<file path="config.mk">
export PLATFORM = ihp-sg13g2
export DESIGN_NAME = fir_seq_ctrl
export DESIGN_NICKNAME = d
export VERILOG_FILES = /design/src/rtl/fir_seq_pkg.sv /design/src/rtl/wrap_addr_cnt.sv /design/src/rtl/fir_seq_ctrl.sv
export SDC_FILE = /design/constraint.sdc
export NUM_CORES = 1
export LEC_CHECK = 0
export BUFFER_PORTS_ARGS = -buffer_cell sg13g2_buf_4
export CORE_AREA = 18 18 93 96
export DETAILED_ROUTE_END_ITERATION = 12
export DIE_AREA = 0 0 111 114
export PLACE_DENSITY = 0.72
export SLEW_MARGIN = 20
export SYNTH_ARGS = -nofsm -noshare
export SYNTH_HDL_FRONTEND = slang
export SYNTH_SLANG_ARGS = --single-unit
</file>
<file path="constraint.sdc">
create_clock -name clk -period 2.9 [get_ports clk]
set_input_delay 0.145 -clock clk [delete_from_list [all_inputs] [get_ports clk]]
set_output_delay 0.145 -clock clk [all_outputs]
set_load 0.005 [all_outputs]
</file>
<file path="src/rtl/fir_seq_pkg.sv">
// -----------------------------------------------------------------------------
// fir_seq_pkg
// Shared types and defaults for the FIR filter-bank scheduler.
//   seq_state_t   : scheduler FSM state (IDLE / RUN / DONE), 2 bits
//   DEF_NUM_TAPS  : default coefficient count per filter
//   DEF_QUEUE_DEPTH / DEF_QA_W : default circular sample queue geometry
//   calc_seq_len  : length of the sequencing window for a given tap count
// -----------------------------------------------------------------------------
package fir_seq_pkg;

    typedef enum logic [1:0] {
        IDLE = 2'd0,
        RUN  = 2'd1,
        DONE = 2'd2
    } seq_state_t;

    localparam int DEF_NUM_TAPS    = 1021;
    localparam int DEF_QUEUE_DEPTH = 1536;
    localparam int DEF_QA_W        = 11;
    localparam int DEF_CNT_W       = 11;

    // One extra cycle beyond the tap count: the coefficient ROM has a
    // single cycle of read latency, so the last product lands one cycle late.
    function automatic int calc_seq_len(input int num_taps);
        return num_taps + 1;
    endfunction

endpackage

</file>
<file path="src/rtl/wrap_addr_cnt.sv">
// -----------------------------------------------------------------------------
// wrap_addr_cnt
// Address counter for a circular buffer whose depth need not be a power of
// two. Load has priority over increment; increment wraps DEPTH-1 -> 0 so the
// address never reaches DEPTH.
// Ports:
//   clk, rst   : clock, synchronous active-high reset (address -> 0)
//   load       : load load_val this edge
//   load_val   : value to load (must be < DEPTH)
//   inc        : advance by one, modulo DEPTH
//   addr       : current address (registered)
// -----------------------------------------------------------------------------
module wrap_addr_cnt
    import fir_seq_pkg::*;
#(
    parameter int DEPTH = DEF_QUEUE_DEPTH,
    parameter int AW    = DEF_QA_W
) (
    input  logic          clk,
    input  logic          rst,
    input  logic          load,
    input  logic [AW-1:0] load_val,
    input  logic          inc,
    output logic [AW-1:0] addr
);

    localparam logic [AW-1:0] LAST_ADDR = AW'(DEPTH - 1);

    logic [AW-1:0] addr_q;

    always_ff @(posedge clk) begin
        if (rst) begin
            addr_q <= '0;
        end else if (load) begin
            addr_q <= load_val;
        end else if (inc) begin
            addr_q <= (addr_q == LAST_ADDR) ? '0 : addr_q + 1'b1;
        end
    end

    assign addr = addr_q;

endmodule

</file>
<file path="src/rtl/fir_seq_ctrl.sv">
// -----------------------------------------------------------------------------
// fir_seq_ctrl
// Scheduler for the stereo FIR filter bank. Each accepted audio sample opens
// a window of SEQ_LEN cycles during which `sequencing` is high and the queue
// read address walks forward from the oldest sample. The cycle after the
// window, `filt_done` strobes once so the filter sums can be captured.
//
// Sample handshake: smpl_rdy is a one-cycle pulse with no back-pressure.
// While idle it is accepted only if q_full is high (otherwise the queue is
// still priming and the pulse is ignored). While busy it is held in a 1-deep
// pending slot; a pulse arriving with the slot already occupied is dropped and
// raises the sticky overrun flag.
//
// Ports:
//   clk, rst    : clock, synchronous active-high reset
//   smpl_rdy    : new L/R sample written to the queue (1-cycle pulse)
//   q_full      : queue holds at least NUM_TAPS samples
//   q_old_ptr   : address of oldest queue entry, loaded at window start
//   clr_ovr     : clear sticky overrun (a same-cycle new overrun wins)
//   sequencing  : filter enable, shared by all filter instances
//   q_rd_addr   : queue read address
//   filt_done   : 1-cycle capture strobe for filter outputs
//   busy        : high while in RUN or DONE
//   overrun     : sticky, a sample was dropped
// -----------------------------------------------------------------------------
module fir_seq_ctrl
    import fir_seq_pkg::*;
#(
    parameter int NUM_TAPS    = DEF_NUM_TAPS,
    parameter int SEQ_LEN     = calc_seq_len(NUM_TAPS),
    parameter int QUEUE_DEPTH = DEF_QUEUE_DEPTH,
    parameter int QA_W        = DEF_QA_W,
    parameter int CNT_W       = DEF_CNT_W
) (
    input  logic            clk,
    input  logic            rst,
    input  logic            smpl_rdy,
    input  logic            q_full,
    input  logic [QA_W-1:0] q_old_ptr,
    input  logic            clr_ovr,
    output logic            sequencing,
    output logic [QA_W-1:0] q_rd_addr,
    output logic            filt_done,
    output logic            busy,
    output logic            overrun
);

    // Parameter sanity, caught at elaboration.
    generate
        if ((2 ** QA_W) < QUEUE_DEPTH) begin : g_bad_qa_w
            $error("fir_seq_ctrl: QA_W too narrow for QUEUE_DEPTH");
        end
        if ((2 ** CNT_W) <= SEQ_LEN) begin : g_bad_cnt_w
            $error("fir_seq_ctrl: CNT_W too narrow for SEQ_LEN");
        end
    endgenerate

    localparam logic [CNT_W-1:0] CNT_LAST = CNT_W'(SEQ_LEN - 1);

    seq_state_t       state_q, state_d;
    logic [CNT_W-1:0] cnt_q, cnt_d;
    logic             pending_q, pending_d;
    logic             overrun_q, overrun_d;
    logic             ovr_set;
    logic             addr_load;
    logic             addr_inc;

    logic             seq_q;
    logic             done_q;
    logic             busy_q;

    // ------------------------------------------------------------------
    // Next-state, counter, pending slot and address control.
    // ------------------------------------------------------------------
    always_comb begin
        state_d   = state_q;
        cnt_d     = cnt_q;
        pending_d = pending_q;
        ovr_set   = 1'b0;
        addr_load = 1'b0;
        addr_inc  = 1'b0;

        unique case (state_q)
            IDLE: begin
                // q_full is only consulted here, at window start; a pulse
                // while the queue is still filling is simply not a sample.
                if (smpl_rdy && q_full) begin
                    state_d   = RUN;
                    cnt_d     = '0;
                    addr_load = 1'b1;
                end
            end

            RUN: begin
                addr_inc = 1'b1;
                if (smpl_rdy) begin
                    if (pending_q) begin
                        ovr_set = 1'b1;
                    end else begin
                        pending_d = 1'b1;
                    end
                end
                if (cnt_q == CNT_LAST) begin
                    state_d = DONE;
                    cnt_d   = '0;
                end else begin
                    cnt_d = cnt_q + 1'b1;
                end
            end

            DONE: begin
                cnt_d = '0;
                // A pulse landing in DONE counts as a pending sample, so the
                // next window starts right after filt_done either way. If the
                // slot was already occupied, the new pulse is the one dropped.
                if (smpl_rdy && pending_q) begin
                    ovr_set = 1'b1;
                end
                if (pending_q || smpl_rdy) begin
                    state_d   = RUN;
                    pending_d = 1'b0;
                    addr_load = 1'b1;
                end else begin
                    state_d = IDLE;
                end
            end

            default: begin
                state_d   = IDLE;
                cnt_d     = '0;
                pending_d = 1'b0;
            end
        endcase

        // A fresh overrun beats a same-cycle clear so no drop goes unseen.
        if (ovr_set) begin
            overrun_d = 1'b1;
        end else if (clr_ovr) begin
            overrun_d = 1'b0;
        end else begin
            overrun_d = overrun_q;
        end
    end

    // ------------------------------------------------------------------
    // State register. Outputs are decoded from the next state and
    // registered, so they line up with the state they describe.
    // ------------------------------------------------------------------
    always_ff @(posedge clk) begin
        if (rst) begin
            state_q   <= IDLE;
            cnt_q     <= '0;
            pending_q <= 1'b0;
            overrun_q <= 1'b0;
            seq_q     <= 1'b0;
            done_q    <= 1'b0;
            busy_q    <= 1'b0;
        end else begin
            state_q   <= state_d;
            cnt_q     <= cnt_d;
            pending_q <= pending_d;
            overrun_q <= overrun_d;
            seq_q     <= (state_d == RUN);
            done_q    <= (state_d == DONE);
            busy_q    <= (state_d != IDLE);
        end
    end

    // ------------------------------------------------------------------
    // Queue read address: loads the oldest-sample pointer at window start
    // and walks forward once per RUN cycle with modulo-depth wrap.
    // ------------------------------------------------------------------
    wrap_addr_cnt #(
        .DEPTH (QUEUE_DEPTH),
        .AW    (QA_W)
    ) u_rd_addr (
        .clk      (clk),
        .rst      (rst),
        .load     (addr_load),
        .load_val (q_old_ptr),
        .inc      (addr_inc),
        .addr     (q_rd_addr)
    );

    assign sequencing = seq_q;
    assign filt_done  = done_q;
    assign busy       = busy_q;
    assign overrun    = overrun_q;

endmodule
</file>
* Word level (Yosys, flattened, before mapping)
Index checks and enable logic that the tools add are counted.
** Word-level totals
- Flip-flop bits (word level) :: 29
- Output and inout port bits :: 15
- Logic and storage cells :: 51
** Operators by class
- Add/subtract/negate cells :: 2
- Equal/unequal tests :: 9
- Mux-type cells :: 23
- Bitwise logic cells :: 1
- Reduce and logical (&&, ||, !) cells :: 8
** Operators by type and width (count)
- two-way mux 11 bit :: 5
- adder 11 x 1 -> 11 bit, second input constant :: 2
- one-hot mux 11 bit (2 select lines) :: 1
- equality test 11 x 10 -> 1 bit, second input constant :: 1
- equality test 11 bit, second input constant :: 1
- two-way mux 1 bit :: 11
- != test 2 bit, second input constant :: 3
- one-hot mux 2 bit (3 select lines) :: 1
- nonzero test 2 bit :: 3
- equality test 2 x 1 -> 1 bit, second input constant :: 2
- equality test 2 bit, second input constant :: 2
- two-way mux 2 bit :: 2
- one-hot mux 1 bit (2 select lines) :: 2
- one-hot mux 1 bit (3 select lines) :: 1
- AND reduction 3 bit :: 1
- logical AND 1 bit :: 2
- logical NOT 2 bit :: 1
- logical OR 1 bit :: 1
- NOT 1 bit :: 1

* Depth between registers and ports, before layout
- Word-level depth :: 4
- Depth in mapped cells :: 6

* Hierarchy
From an unflattened synthesis, not the netlist that was laid out.
** Unflattened totals
- Cells, all modules :: 166
- Area total of the unflattened synthesis :: 2718.0 µm²
** Modules (own cells, without submodules)
- fir_seq_ctrl :: times used 1, cells each 90, area an instance 1536.8 µm²
- wrap_addr_cnt :: times used 1, cells each 76, area an instance 1181.2 µm²

* Worst setup path before layout
No wires, ideal clock.
- Path type :: reg2reg
- From :: register state_q[0]
- To :: register u_rd_addr.addr_q[10], in the netlist u_rd_addr.addr[10]
- Data arrival time :: 871 ps
- Required time :: 2776 ps
- Setup slack :: 1905 ps
- Stages on the path, launching flop included :: 7
- Buffers on the path :: 2
- Period minus slack after synthesis :: 995 ps
- Cell sequence :: dfrbpq_1 buf_8 nand3b_1 buf_4 nor4_2 mux2_1 a21oi_1
** Between the ends
- Cells in the longest elaborated chain, start to end :: 3
** RTL lines
- start, declared :: RTL line fir_seq_ctrl.sv:60 : seq_state_t state_q, state_d;
- start signal, assigned :: RTL line fir_seq_ctrl.sv:159 : state_q <= state_d;
- equality test 2 bit, or another cell as far along :: RTL line fir_seq_ctrl.sv:83 : unique case (state_q)
- one-hot mux 1 bit (2 select lines) / two-way mux 1 bit (equally long branches) :: RTL line fir_seq_ctrl.sv:83
- two-way mux 11 bit / nonzero test 2 bit (equally long branches)
- end signal, assigned :: RTL line wrap_addr_cnt.sv:35 : addr_q <= load_val;
- end signal, assigned :: RTL line wrap_addr_cnt.sv:37 : addr_q <= (addr_q == LAST_ADDR) ? '0 : addr_q + 1'b1;
- end, declared :: RTL line wrap_addr_cnt.sv:29 : logic [AW-1:0] addr_q;
Parallel ways exist; a longest one is shown, timed or not.
A chain may end at the register's enable or synchronous reset.

* Worst setup path after layout
- From :: register cnt_q[4]
- To :: register cnt_q[4]
** Between the ends
- Cells in the longest elaborated chain, start to end :: 3
** RTL lines
- start, declared :: RTL line fir_seq_ctrl.sv:61 : logic [CNT_W-1:0] cnt_q, cnt_d;
- start signal, assigned :: RTL line fir_seq_ctrl.sv:160 : cnt_q <= cnt_d;
- adder 11 x 1 -> 11 bit / equality test 11 x 10 -> 1 bit (equally long branches) :: RTL line fir_seq_ctrl.sv:107, fir_seq_ctrl.sv:103
- two-way mux 11 bit (*) :: RTL line fir_seq_ctrl.sv:103 : if (cnt_q == CNT_LAST) begin
- one-hot mux 11 bit (2 select lines) (*) :: RTL line fir_seq_ctrl.sv:83
Mark *: on every way between the ends. The rest lies on a longest branch, timed or not.

==> summary.md <==
| Metric | Value |
|---|---|
| CTS tree | `built` |
| HP Class | `input port to flip-flop` |
| Core Area | `0.00562 sq mm` |
| Initial antenna violation count | `0` |
| Slew Viols, Final | `0` |
| H-tree levels | `2` |
| Post-synth top area share | `49.0%` |
| Post-Syn Instances | `165` |
| Clk_skew | `0.00516 ns` |
| Metal2 wire length | `2960 um` |
| Skew-Pair Late Insertion Delay | `0.20 ns` |
| Type of the worst setup path | `flip-flop to flip-flop` |
| Die height | `114 um` |
| CTS sink cnt | `27` |
| Vias in the first global route | `1251` |
| Worst Setup Start Kind | `flip-flop` |
| WL/cell | `21.2 um` |
| Synth top cells by count | `dfrbpq_1, a21oi_1, o21ai_1, nor2_1, nand2_1` |
| IO buf count | `30` |
| Main combinational cell family by area after synthesis | `simple AND/OR/NAND/NOR gates` |
| Initial core utilization | `48.0%` |
| Die W | `111 um` |
| Final wirelength | `4810 um` |
| Max_cap viols | `0` |
| Final setup fails | `0` |
| Top-count cell post-synth | `dfrbpq_1` |
| Pwr Density | `222 mW/mm^2` |
| Slew @ Worst Pin | `0.278 ns` |
| Worst Path Arrival | `1.26 ns` |
| Xor and xnor area share after synthesis | `4.30%` |
| Sequential Area | `0.00132 sq mm` |
| Deepest clock path buffer count | `2` |
| Worst Path Required | `2.98 ns` |
| Synth area leader | `dfrbpq_1` |
| Fillers | `324` |
| Worst Setup End Kind | `flip-flop` |
| ANT cells | `0` |
| Via density | `5.51` |
| Final core utilization | `59.6%` |
| CTS Buf Count | `5` |
| Ratio of final minimum period to clock period | `40.6%` |
| Yosys reg bits | `27` |
| Final nets | `244` |
| Run status | `completed` |
| Clk slew on worst S/H paths | `0.05 ns` |
| First-pass GRT wire length | `8040 um` |
| Cell variety after synth | `32` |
| Synthesized area | `0.00270 sq mm` |
| Share of layout cells above drive strength 1 | `16.7%` |
| Sequential share of the synthesized area | `49.0%` |
| Number of tapcells | `0` |
| I/O Pins | `31` |
| Post CTS Setup Buffer Count | `0` |
| WL Metal4 | `91 um` |
| Hold Vio Cnt, Final | `0` |
| Dpl hpwl | `3860 um` |
| Max frequency | `849 MHz` |
| Crit path max fanout | `8` |
| Post-synthesis compound-gate area fraction | `14.2%` |
| Leakage Power | `154 nW` |
| RSZ-0062 raised after global routing | `false` |
| Number of synthesis warnings | `1` |
| Die Footprint | `0.0127 sq mm` |
| Fin crit period | `1.18 ns` |
| Rel. slew slack | `88.9%` |
| Mux share of post-synthesis cell area | `1.34%` |
| Area Growth Syn to Fin | `24.1%` |
| Via count | `1251` |
| Max VDD drop | `0.00133 V` |
| Area occupied by multi-input gates | `0.00123 sq mm` |
| Total track usage | `5.82%` |
| GR Overflow Total | `0` |
| TritonRoute pass-1 iters | `4` |
| Metal3 Wirelength | `1760 um` |
| Simple-gate portion of the synthesized area | `25.7%` |
| Top_reg_cell synth | `dfrbpq_1` |
| Post-CTS resize count | `0` |
| Initial DRC count | `67` |
| Pin count of the biggest net entering global routing | `9` |
| Placer Congestion | `0.449` |
| # DRC | `0` |
| Top cells by area, synth | `dfrbpq_1, a21oi_1, o21ai_1` |
| CTS root buf | `buf_4` |
| Mean Syn Cell Area | `16.4 sq um` |
| # rows | `20` |
| Setup TNS Final | `0 ns` |
| Hold-fix buffers, CTS | `0` |
| Max-fanout violation count | `0` |
| Post-DRT Antenna Nets | `0` |
[area by class of cell]
cell class                      count  share of cell area, %
Inverter                            7                   1.14
Sequential cell                    27                   39.4
Clock inverter                      1                  0.162
Tie cell                           27                   5.84
Multi-Input combinational cell    123                   36.7
Timing Repair Buffer               37                   14.5
Clock buffer                        5                   2.16
[placed cells by master (no fill, tap or decap), types with 2 or more instances in the layout]
cell	count
nand2_1	11
nor2_1	14
inv_1	8
buf_4	35
nand2b_1	3
or3_1	3
and3_1	3
xor2_1	3
a21oi_1	19
o21ai_1	19
or2_1	2
nand4_1	4
nor3_1	9
tiehi	27
xnor2_1	5
nor2b_1	4
nand3b_1	4
a21o_1	2
buf_1	7
and4_1	2
mux2_1	2
nand3_1	6
dfrbpq_1	27
and2_1	2
[metrics by stage]
stage          total power [mW]  setup WS [ns]  hold slack [ns]  instances  instance area [sq um]
6_report                  0.746           1.72           0.0860        227                   3350
5_1_grt                   0.776           1.55           0.0700        227                   3350
4_1_cts                   0.752           1.71           0.0761        227                   3350
3_5_place_dp              0.607           1.73            0.289        221                   3270
3_3_place_gp              0.605           1.75            0.286        221                   3270
2_1_floorplan             0.573           1.90            0.268        191                   2890
[routing by layer]
metal,track usage [%],share of wire [%]
Metal5,0,0
Metal4,0,1.9
Metal3,7.51,37
Metal2,17.3,62
[power breakdown]
| group | switching, mW | internal [mW] |
|---|---|---|
| sequential | 0.0103 | 0.521 |
| combinational | 0.0327 | 0.0357 |
| clock | 0.0815 | 0.0649 |
| total | 0.125 | 0.621 |
[kinds of logic after synthesis]
logic type      after synthesis
compound gates               41
xor+xnor                      8
buf+inv                      14
flops                        27
mux                           2
simple gates                 72
other cells                   1
[critical path, cell delays in order, from the launching register on]
cell and delay, ns:
dfrbpq_1 0.24, and4_2 0.22, nand4_1 0.18, o21ai_1 0.16
buf_1 0.19, nor2_1 0.07
[flip-flops by register name, summed over array words and instances (netlist names)]
register	cells
busy	1
cnt_q	11
overrun	1
pending_q	1
state_q	2
u_rd_addr.addr	11
[path summary, 6_finish.rpt]
kind | from | endpoint | slack [ns] | depth (start not counted)
max reg2reg | cnt_q[4] | cnt_q[4] | 1.72 | 5
min reg2reg | overrun | overrun | 0.30 | 2
min | rst | overrun | 0.09 | 2
max | cnt_q[4] | cnt_q[4] | 1.72 | 5
No activity file was read; power rests on OpenSTA's default activity.
